**src/rtl/pipe_pkg.sv**
```systemverilog
// Shared widths and occupancy encoding for the pipeline stage register.
package pipe_pkg;

  localparam int DATA_W_DEF = 32;
  localparam int CTRL_W_DEF = 16;

  typedef enum logic [1:0] {
    EMPTY = 2'd0,
    ONE   = 2'd1,
    FULL  = 2'd2
  } occ_state_t;

endpackage

```
**src/rtl/pipe_slot.sv**
```systemverilog
// One pipeline entry: valid flag plus payload, with load and clear.
// Clear drops valid and zeroes ctrl (bubble = NOP) but keeps data.
module pipe_slot #(
  parameter int DATA_W = 32,
  parameter int CTRL_W = 16
) (
  input  logic              clk,
  input  logic              rst_n,
  input  logic              load,
  input  logic              clear,
  input  logic [DATA_W-1:0] d_data,
  input  logic [CTRL_W-1:0] d_ctrl,
  output logic              valid,
  output logic [DATA_W-1:0] data,
  output logic [CTRL_W-1:0] ctrl
);

  always_ff @(posedge clk) begin
    if (!rst_n) begin
      valid <= 1'b0;
      data  <= '0;
      ctrl  <= '0;
    end else if (clear) begin
      valid <= 1'b0;
      ctrl  <= '0;
    end else if (load) begin
      valid <= 1'b1;
      data  <= d_data;
      ctrl  <= d_ctrl;
    end
  end

endmodule

```
**src/rtl/pipe_stage_reg.sv**
```systemverilog
// Valid/ready pipeline stage register with flush. Define PIPE_SKID_EN for a
// 2-entry skid buffer with registered in_ready; otherwise a single entry.
module pipe_stage_reg
  import pipe_pkg::*;
#(
  parameter int DATA_W = DATA_W_DEF,
  parameter int CTRL_W = CTRL_W_DEF
) (
  input  logic              clk,
  input  logic              rst_n,
  input  logic              in_valid,
  output logic              in_ready,
  input  logic [DATA_W-1:0] in_data,
  input  logic [CTRL_W-1:0] in_ctrl,
  input  logic              flush,
  output logic              out_valid,
  input  logic              out_ready,
  output logic [DATA_W-1:0] out_data,
  output logic [CTRL_W-1:0] out_ctrl,
  output logic [1:0]        occ
);

  logic              main_load;
  logic              main_clear;
  logic [DATA_W-1:0] main_d_data;
  logic [CTRL_W-1:0] main_d_ctrl;
  logic              accept;
  logic              drain;

  assign accept = in_valid && in_ready;
  assign drain  = out_valid && out_ready;

  pipe_slot #(.DATA_W(DATA_W), .CTRL_W(CTRL_W)) u_main (
    .clk    (clk),
    .rst_n  (rst_n),
    .load   (main_load),
    .clear  (main_clear),
    .d_data (main_d_data),
    .d_ctrl (main_d_ctrl),
    .valid  (out_valid),
    .data   (out_data),
    .ctrl   (out_ctrl)
  );

`ifdef PIPE_SKID_EN

  occ_state_t        state_reg, state_next;
  logic              in_ready_reg;
  logic              skid_load;
  logic              skid_clear;
  logic              main_sel_skid;
  logic              skid_valid;
  logic [DATA_W-1:0] skid_data;
  logic [CTRL_W-1:0] skid_ctrl;

  pipe_slot #(.DATA_W(DATA_W), .CTRL_W(CTRL_W)) u_skid (
    .clk    (clk),
    .rst_n  (rst_n),
    .load   (skid_load),
    .clear  (skid_clear),
    .d_data (in_data),
    .d_ctrl (in_ctrl),
    .valid  (skid_valid),
    .data   (skid_data),
    .ctrl   (skid_ctrl)
  );

  // in_ready is registered from the next state, so out_ready never reaches it combinationally.
  always_ff @(posedge clk) begin
    if (!rst_n) begin
      state_reg    <= EMPTY;
      in_ready_reg <= 1'b1;
    end else begin
      state_reg    <= state_next;
      in_ready_reg <= (state_next != FULL);
    end
  end

  always_comb begin
    state_next    = state_reg;
    main_load     = 1'b0;
    main_clear    = 1'b0;
    main_sel_skid = 1'b0;
    skid_load     = 1'b0;
    skid_clear    = 1'b0;
    if (flush) begin
      state_next = EMPTY;
      main_clear = 1'b1;
      skid_clear = 1'b1;
    end else begin
      case (state_reg)
        EMPTY: begin
          if (accept) begin
            main_load  = 1'b1;
            state_next = ONE;
          end
        end
        ONE: begin
          if (accept && drain) begin
            main_load = 1'b1;
          end else if (accept) begin
            skid_load  = 1'b1;
            state_next = FULL;
          end else if (drain) begin
            main_clear = 1'b1;
            state_next = EMPTY;
          end
        end
        FULL: begin
          if (drain) begin
            main_load     = 1'b1;
            main_sel_skid = 1'b1;
            skid_clear    = 1'b1;
            state_next    = ONE;
          end
        end
        default: begin
          state_next = EMPTY;
          main_clear = 1'b1;
          skid_clear = 1'b1;
        end
      endcase
    end
  end

  assign main_d_data = main_sel_skid ? skid_data : in_data;
  assign main_d_ctrl = main_sel_skid ? skid_ctrl : in_ctrl;
  assign in_ready    = in_ready_reg;
  assign occ         = state_reg;

  logic unused_skid;
  assign unused_skid = skid_valid;

`else

  assign in_ready    = !out_valid || out_ready;
  assign main_load   = !flush && accept;
  assign main_clear  = flush || (drain && !accept);
  assign main_d_data = in_data;
  assign main_d_ctrl = in_ctrl;
  assign occ         = {1'b0, out_valid};

`endif

endmodule

```
**config.mk**
```make
export PLATFORM = asap7
export DESIGN_NAME = pipe_stage_reg
export DESIGN_NICKNAME = d
export VERILOG_FILES = /design/src/rtl/pipe_pkg.sv /design/src/rtl/pipe_slot.sv /design/src/rtl/pipe_stage_reg.sv
export SDC_FILE = /design/constraint.sdc
export NUM_CORES = 1
export LEC_CHECK = 0
export BUFFER_PORTS_ARGS = -buffer_cell BUFx3_ASAP7_75t_R
export CORE_ASPECT_RATIO = 1.75
export CORE_MARGIN = 2
export CORE_UTILIZATION = 40
export CORNER = BC
export CTS_CLUSTER_SIZE = 30
export DETAILED_ROUTE_END_ITERATION = 6
export PLACE_DENSITY_LB_ADDON = 0.12
export SETUP_SLACK_MARGIN = 2.0
export SLEW_MARGIN = 10
export SYNTH_ARGS = -nofsm -noshare
export SYNTH_HDL_FRONTEND = slang
export SYNTH_SLANG_ARGS = --single-unit
export TNS_END_PERCENT = 100
```
**constraint.sdc**
```tcl
# times in ps, capacitances in fF
create_clock -name clk -period 210 [get_ports clk]
set_clock_uncertainty 20 [all_clocks]
set_input_delay 10.5 -clock clk [delete_from_list [all_inputs] [get_ports clk]]
set_output_delay 10.5 -clock clk [all_outputs]
set_load 2 [all_outputs]
```
==> run_summary.xml, run 1 <==
<?xml version="1.0" encoding="UTF-8"?>
<metrics>
  <group name="setup_path">
    <metric name="worst-r2r-cell-count" unit="">6</metric>
    <metric name="critPathMaxFanout" unit="">10</metric>
    <metric name="arrival" unit="ps">169</metric>
    <metric name="critPathMaxStageDelay" unit="ps">49</metric>
    <metric name="critical_path_buf_inv_count" unit="">3</metric>
    <metric name="regToRegEndpoint" unit="">u_main.ctrl[9]</metric>
    <metric name="critical_path_class" unit="">reg2out</metric>
    <metric name="worstPathRequired" unit="ps">180</metric>
    <metric name="cp-start-kind" unit="">flop</metric>
    <metric name="crit_slowest_cell" unit="">DFFHQNx1_ASAP7_75t_R</metric>
    <metric name="crit_end_category" unit="">output port</metric>
    <metric name="timing.critical_path.max_delay_family" unit="">buffers and inverters</metric>
    <metric name="cp_cell_sequence" unit="">NOR2x2 &gt; INVx3 &gt; BUFx4f &gt; BUFx3</metric>
    <metric name="worst-r2r-setup-slack" unit="ps">12</metric>
    <metric name="start_of_the_worst_register_to_register_path" unit="">u_main.valid</metric>
  </group>
  <group name="die">
    <metric name="die_area" unit="sq um">177</metric>
    <metric name="io-pin-count" unit="">105</metric>
    <metric name="core-area" unit="sq um">81.5</metric>
    <metric name="count_of_standard_cell_rows" unit="">44</metric>
    <metric name="die_h" unit="um">16.2</metric>
    <metric name="fp.dieW" unit="um">11.0</metric>
    <metric name="initial_core_util" unit="">0.416</metric>
  </group>
  <group name="yosys">
    <metric name="post_synth.cell_area_avg" unit="sq um">0.135</metric>
    <metric name="synth.lib_cells_used.distinct" unit="">18</metric>
    <metric name="syn_inst" unit="">250</metric>
    <metric name="synth.most_common_cell" unit="">INVx1_ASAP7_75t_R</metric>
    <metric name="yosys.area.top_type" unit="">DFFHQNx1_ASAP7_75t_R</metric>
    <metric name="synth_top_area_share" unit="">0.422</metric>
    <metric name="synth.net_count" unit="">303</metric>
    <metric name="async_flop_share" unit="">0</metric>
    <metric name="synthesis.yosys.warnings" unit="">1</metric>
    <metric name="synth_area" unit="sq um">33.9</metric>
    <metric name="postSynthRegisterBits" unit="">49</metric>
    <metric name="synth.cells.most_frequent" unit="">INVx1_ASAP7_75t_R (51), DFFHQNx1_ASAP7_75t_R (49), OR4x1_ASAP7_75t_R (48), OA211x2_ASAP7_75t_R (32), BUFx2_ASAP7_75t_R (18)</metric>
    <metric name="post_synth_main_area_contributors" unit="">DFFHQNx1_ASAP7_75t_R (42%), OR4x1_ASAP7_75t_R (14%), AO31x2_ASAP7_75t_R (11%)</metric>
    <metric name="ys_seq_area_frac" unit="">0.422</metric>
    <metric name="commonest_register_cell_after_synthesis" unit="">DFFHQNx1_ASAP7_75t_R</metric>
  </group>
  <group name="global_route">
    <metric name="pin_count_of_the_biggest_net_entering_global_routing" unit="">49</metric>
    <metric name="grt_util_all_layers" unit="">0.0674</metric>
    <metric name="globalRoute.totalOverflow" unit="">0</metric>
    <metric name="first_pass_grt_wire_length" unit="um">1560</metric>
    <metric name="number_of_global_route_vias_before_repair" unit="">3156</metric>
  </group>
  <group name="routing">
    <metric name="drtAntennaViolNets" unit="">0</metric>
    <metric name="via_per_inst" unit="">5.81</metric>
    <metric name="route.detailed.wl_per_inst" unit="um">1.77</metric>
    <metric name="highest_routing_layer_actually_used" unit="">M5</metric>
    <metric name="dr.first_iter.drc_count" unit="">43</metric>
    <metric name="drc_errors" unit="">0</metric>
    <metric name="wl_m4" unit="um">100</metric>
    <metric name="routedLengthm2" unit="um">359</metric>
    <metric name="dr_wl_m3" unit="um">505</metric>
    <metric name="first_pass_iters" unit="">4</metric>
    <metric name="drt_wl_total" unit="um">1030</metric>
    <metric name="via_count" unit="">3400</metric>
  </group>
  <group name="clocking">
    <metric name="ctsRootBufferMaster" unit="">BUFx4_ASAP7_75t_R</metric>
    <metric name="numCtsBuffers" unit="">5</metric>
    <metric name="clk_pin_slew_worst_paths" unit="ps">22</metric>
    <metric name="tritoncts" unit="">done</metric>
    <metric name="clkSinkCount" unit="">49</metric>
    <metric name="clock_latency" unit="ps">44</metric>
    <metric name="cts-htree-levels" unit="">2</metric>
    <metric name="clock_tree.buffer_depth" unit="">2</metric>
  </group>
  <group name="timing">
    <metric name="timing.fmax" unit="GHz">5.00</metric>
    <metric name="final_min_period_over_clock_period" unit="">0.952</metric>
    <metric name="tightest_slew_margin_relative_to_the_limit" unit="">0.724</metric>
    <metric name="final_setup_tns" unit="ps">0</metric>
    <metric name="setup-violations-final" unit="">0</metric>
    <metric name="rsz0062_at_grt" unit="">no</metric>
    <metric name="timing.final.crit_period" unit="ps">200</metric>
    <metric name="transition_time_of_the_tightest_slew_check_pin" unit="ps">88.4</metric>
    <metric name="finalHoldViolCount" unit="">0</metric>
    <metric name="timing_max_transition_violations_final" unit="">0</metric>
  </group>
  <group name="placement">
    <metric name="place.detailed.instances" unit="">420</metric>
    <metric name="numPortBuffers" unit="">103</metric>
    <metric name="detailedPlacementHpwl" unit="um">673</metric>
    <metric name="gpl.final_weighted_congestion" unit="">0.529</metric>
  </group>
  <group name="pwr">
    <metric name="ir_worst_vdd" unit="mV">5.70</metric>
    <metric name="static-leakage-power" unit="nW">35.5</metric>
    <metric name="pwr_density_cell" unit="nW/um^2">15000</metric>
    <metric name="finalPower" unit="uW">843</metric>
  </group>
  <group name="run_status">
    <metric name="status" unit="">finished clean</metric>
  </group>
  <group name="min_path">
    <metric name="hp-start" unit="">flush</metric>
    <metric name="holdCritPathClass" unit="">in2reg</metric>
    <metric name="cell_count_of_the_worst_hold_path" unit="">5</metric>
    <metric name="holdPathEnd" unit="">u_main.ctrl[7]</metric>
  </group>
  <group name="cells_and_area">
    <metric name="layout-drive-gt1-share" unit="">0.664</metric>
    <metric name="layout.cells.non_filler" unit="">585</metric>
    <metric name="antenna-diode-count" unit="">0</metric>
    <metric name="final_nets" unit="">549</metric>
    <metric name="postLayoutCoreUtil" unit="">0.690</metric>
    <metric name="area.growth.synth_to_final" unit="%">65.9</metric>
  </group>
  <group name="job">
    <metric name="max-cap-violations" unit="">0</metric>
  </group>
</metrics>
[layer usage]
| layer | vias up | GRT usage |
|---|---|---|
| M2 | 1754 | 0.126 |
| M3 | 201 | 0.136 |
| M7 | - | 0 |
| M5 | 0 | 0.0296 |
| M4 | 60 | 0.0364 |
| M6 | 0 | 0 |
| M1 | 1385 | - |
[layout by cell type, fill, tap and decap left out, types with 2 or more instances in the layout]
master	Yosys	layout
BUFx2_ASAP7_75t_R	18	157
BUFx3_ASAP7_75t_R	8	109
INVx1_ASAP7_75t_R	51	51
DFFHQNx1_ASAP7_75t_R	49	49
OR4x1_ASAP7_75t_R	48	48
OA211x2_ASAP7_75t_R	32	32
AO31x2_ASAP7_75t_R	16	16
AND4x1_ASAP7_75t_R	16	16
BUFx4_ASAP7_75t_R	0	5
BUFx4f_ASAP7_75t_R	0	2
[state kept, by name, indices dropped and copies added, names as in the netlist]
name / cells
u_main.ctrl: 16
u_main.data: 32
u_main.valid: 1
[worst max-delay path by stage]
stage | startpoint | end | slack, ps | depth (start not counted)
after floorplan | u_main.valid | u_main.data[0] | 36 | 5
after global placement | u_main.valid | u_main.data[8] | 31 | 4
after detailed placement | u_main.valid | u_main.data[17] | 29 | 4
after CTS | u_main.valid | in_ready | 6 | 4
after global routing | u_main.valid | in_ready | 4 | 4
final | u_main.valid | in_ready | 10 | 4
[logic make-up (layout without fill, tap and decap cells)]
family	after synthesis	in the layout	synth area share
AOI/OAI and AO/OA	49	49	0.223
DFF	49	49	0.422
and+or+nand+nor	69	69	0.211
buffers and inverters	82	329	0.142
other	1	1	0.00129
[power by group]
group	switching [mW]	internal, mW
Sequential	0.00583	0.374
Combinational	0.0943	0.141
Clock	0.123	0.105
[stage by stage]
stage	instance area, sq um	hold WS (ps)	worst slack, ps
3_3_place_gp	43.7	24.5	30.7
2_1_floorplan	33.9	4.38	36.1
5_1_grt	56.2	1.50	4.12
4_1_cts	52.2	-20.1	5.76
6_report	56.2	1.50	10.0
3_5_place_dp	43.7	24.6	29.3
[cell type report]
class                      count  area, sq um
fill                         442         25.3
inverter                      53         2.36
multi-input combinational    118         14.7
tie                            1       0.0437
clock inverter                 1        0.102
clock buffer                   7        0.860
sequential                    49         14.3
timing repair buffer         268         21.2
tap                           88         2.57
[tightest hold or removal path: cells and delay by family]
kind / cells / cell delay [ps]
simple gates: 2 / 40
buf+inv: 3 / 28
[repair_timing]
| item | 4_1_cts | 5_1_grt |
|---|---|---|
| endpoints found under the setup margin | 0 | 1 |
| setup buffers | 0 | 0 |
| endpoints found under the hold margin | 49 | 24 |
| hold buffers | 103 | 54 |
| resized for setup | 0 | 1 |
No activity file was read; power rests on OpenSTA's default activity.
==> run 2: changes to the inputs <==
--- a/config.mk
+++ b/config.mk
@@ -7,7 +7,6 @@
 export LEC_CHECK = 0
 export BUFFER_PORTS_ARGS = -buffer_cell BUFx3_ASAP7_75t_R
 export CORE_ASPECT_RATIO = 1.75
-export CORE_MARGIN = 2
 export CORE_UTILIZATION = 40
 export CORNER = BC
 export CTS_CLUSTER_SIZE = 30
==> run 2 against run 1 <==
Power rose by 9.1%. Clock power grew 34%. Critical endpoint unchanged. Wire length is 8.5% lower. Critical path depth did not move. Via count barely moved. Count of clock-buffer cells in the layout increased by 1. Highest routed layer unchanged. Combinational power barely moved. First-iteration DRC count increased by 16%. Cell area grew 0.26%. Utilization shrank 0.36 points.
==> run_summary.xml, run 2 (synthesis gave the netlist of run 1 again) <==
<?xml version="1.0" encoding="UTF-8"?>
<metrics>
  <group name="run_status">
    <metric name="status" unit="">finished clean</metric>
  </group>
  <group name="placement">
    <metric name="numPortBuffers" unit="">103</metric>
    <metric name="place.detailed.instances" unit="">421</metric>
    <metric name="detailedPlacementHpwl" unit="um">575</metric>
    <metric name="gpl.final_weighted_congestion" unit="">0.506</metric>
    <metric name="placed_instance_area" unit="sq um">43.8</metric>
  </group>
  <group name="clocking">
    <metric name="tritoncts" unit="">done</metric>
    <metric name="ctsRootBufferMaster" unit="">BUFx4_ASAP7_75t_R</metric>
    <metric name="clkSinkCount" unit="">49</metric>
    <metric name="clock_tree.buffer_depth" unit="">2</metric>
    <metric name="clock_latency" unit="ps">43</metric>
    <metric name="numCtsBuffers" unit="">5</metric>
    <metric name="clk_pin_slew_worst_paths" unit="ps">21</metric>
    <metric name="cts-htree-levels" unit="">2</metric>
  </group>
  <group name="setup_path">
    <metric name="crit_end_category" unit="">output port</metric>
    <metric name="cp-start-kind" unit="">flop</metric>
    <metric name="critical_path_class" unit="">reg2out</metric>
    <metric name="worstPathRequired" unit="ps">180</metric>
    <metric name="critPathMaxFanout" unit="">17</metric>
    <metric name="arrival" unit="ps">169</metric>
  </group>
  <group name="min_path">
    <metric name="holdCritPathClass" unit="">in2reg</metric>
  </group>
  <group name="cells_and_area">
    <metric name="layout-drive-gt1-share" unit="">0.661</metric>
    <metric name="final_nets" unit="">545</metric>
    <metric name="top_register" unit="">u_main.data</metric>
    <metric name="biggestRegsByFlops" unit="">u_main.data: 32 flops, u_main.ctrl: 16 flops, u_main.valid: 1 flops</metric>
    <metric name="antenna-diode-count" unit="">0</metric>
    <metric name="post-route-cell-area" unit="sq um">56.3</metric>
    <metric name="postLayoutCoreUtil" unit="">0.686</metric>
    <metric name="layout_common_cells" unit="">BUFx2_ASAP7_75t_R (150), BUFx3_ASAP7_75t_R (113), INVx1_ASAP7_75t_R (51)</metric>
    <metric name="area.growth.synth_to_final" unit="%">66.4</metric>
    <metric name="layout.cells.non_filler" unit="">581</metric>
    <metric name="largest_reg_flops" unit="">32</metric>
    <metric name="layout_commonest_cell" unit="">BUFx2_ASAP7_75t_R</metric>
  </group>
  <group name="timing">
    <metric name="transition_time_of_the_tightest_slew_check_pin" unit="ps">57.1</metric>
    <metric name="timing.fmax" unit="GHz">5.02</metric>
    <metric name="tightest_slew_margin_relative_to_the_limit" unit="">0.822</metric>
    <metric name="final_min_period_over_clock_period" unit="">0.949</metric>
    <metric name="timing_max_transition_violations_final" unit="">0</metric>
    <metric name="timing.final.crit_period" unit="ps">199</metric>
    <metric name="setup-violations-final" unit="">0</metric>
    <metric name="rsz0062_at_grt" unit="">no</metric>
    <metric name="finalHoldViolCount" unit="">0</metric>
    <metric name="final_setup_tns" unit="ps">0</metric>
  </group>
  <group name="routing">
    <metric name="drtAntennaViolNets" unit="">0</metric>
    <metric name="first_pass_iters" unit="">4</metric>
    <metric name="via_count" unit="">3399</metric>
    <metric name="drt_wl_total" unit="um">945</metric>
    <metric name="dr.first_iter.drc_count" unit="">50</metric>
    <metric name="route.detailed.wl_per_inst" unit="um">1.63</metric>
    <metric name="drc_errors" unit="">0</metric>
    <metric name="via_per_inst" unit="">5.85</metric>
  </group>
  <group name="die">
    <metric name="fp.dieW" unit="um">8.95</metric>
    <metric name="count_of_standard_cell_rows" unit="">44</metric>
    <metric name="core-area" unit="sq um">82.1</metric>
    <metric name="io-pin-count" unit="">105</metric>
    <metric name="die_h" unit="um">14.2</metric>
    <metric name="die_area" unit="sq um">127</metric>
    <metric name="initial_core_util" unit="">0.412</metric>
  </group>
  <group name="global_route">
    <metric name="pin_count_of_the_biggest_net_entering_global_routing" unit="">34</metric>
    <metric name="globalRoute.totalOverflow" unit="">0</metric>
    <metric name="grt_util_all_layers" unit="">0.0892</metric>
    <metric name="number_of_global_route_vias_before_repair" unit="">3201</metric>
    <metric name="first_pass_grt_wire_length" unit="um">1440</metric>
  </group>
  <group name="pwr">
    <metric name="ir_worst_vdd" unit="mV">4.54</metric>
    <metric name="static-leakage-power" unit="nW">35.9</metric>
    <metric name="finalPower" unit="uW">919</metric>
    <metric name="pwr_density_cell" unit="nW/um^2">16300</metric>
  </group>
  <group name="job">
    <metric name="max-cap-violations" unit="">0</metric>
  </group>
</metrics>
-- run 2: path summary, 6_finish.rpt --
path | start | to | slack (ps) | cells after the start
max | u_main.valid | in_ready | 11 | 4
min reg2reg | u_main.ctrl[7] | u_main.ctrl[7] | 32 | 3
max reg2reg | u_main.valid | u_main.data[8] | 16 | 5
min | in_ctrl[1] | u_main.ctrl[1] | 2 | 5
-- run 2: critical path: stages (launching register included) --
cell	delay [ps]
DFFHQNx1_ASAP7_75t_R	48
NOR2x2_ASAP7_75t_R	20
INVx3_ASAP7_75t_R	9
BUFx4f_ASAP7_75t_R	27
BUFx3_ASAP7_75t_R	20
-- run 2: metal layers --
metal	vias up	global-route usage	routed length, um
M1	1377	-	-
M2	1770	0.165	318
M3	192	0.189	491
M4	60	0.0365	81
M5	0	0.0426	54
M6	0	0	0
M7	-	0	0
-- run 2: final cells by class --
type / instances / area (sq um)
sequential: 49 / 14.3
timing repair buffer: 264 / 20.9
tie: 1 / 0.0437
inverter: 53 / 2.36
tap: 88 / 2.57
fill: 440 / 25.8
clock buffer: 8 / 1.41
multi-input combinational: 118 / 14.7
-- run 2: where the power goes --
part / total (mW) / internal, mW / switching (mW)
combinational: 0.234 / 0.140 / 0.0937
clock: 0.306 / 0.185 / 0.121
sequential: 0.379 / 0.374 / 0.00583
-- run 2: timing repair --
item	CTS	global route
endpoints found under the setup margin	1	1
resized for setup	1	0
pin swaps	0	1
hold buffers	102	48
setup buffers	0	2
endpoints found under the hold margin	49	25
-- run 2: through the flow --
step           setup WS, ps  hold slack [ps]
2_1_floorplan          36.1             4.38
3_3_place_gp           22.1             24.2
3_5_place_dp           21.5             24.7
4_1_cts                3.39            -19.8
5_1_grt                3.95            0.670
6_report               10.7             2.02
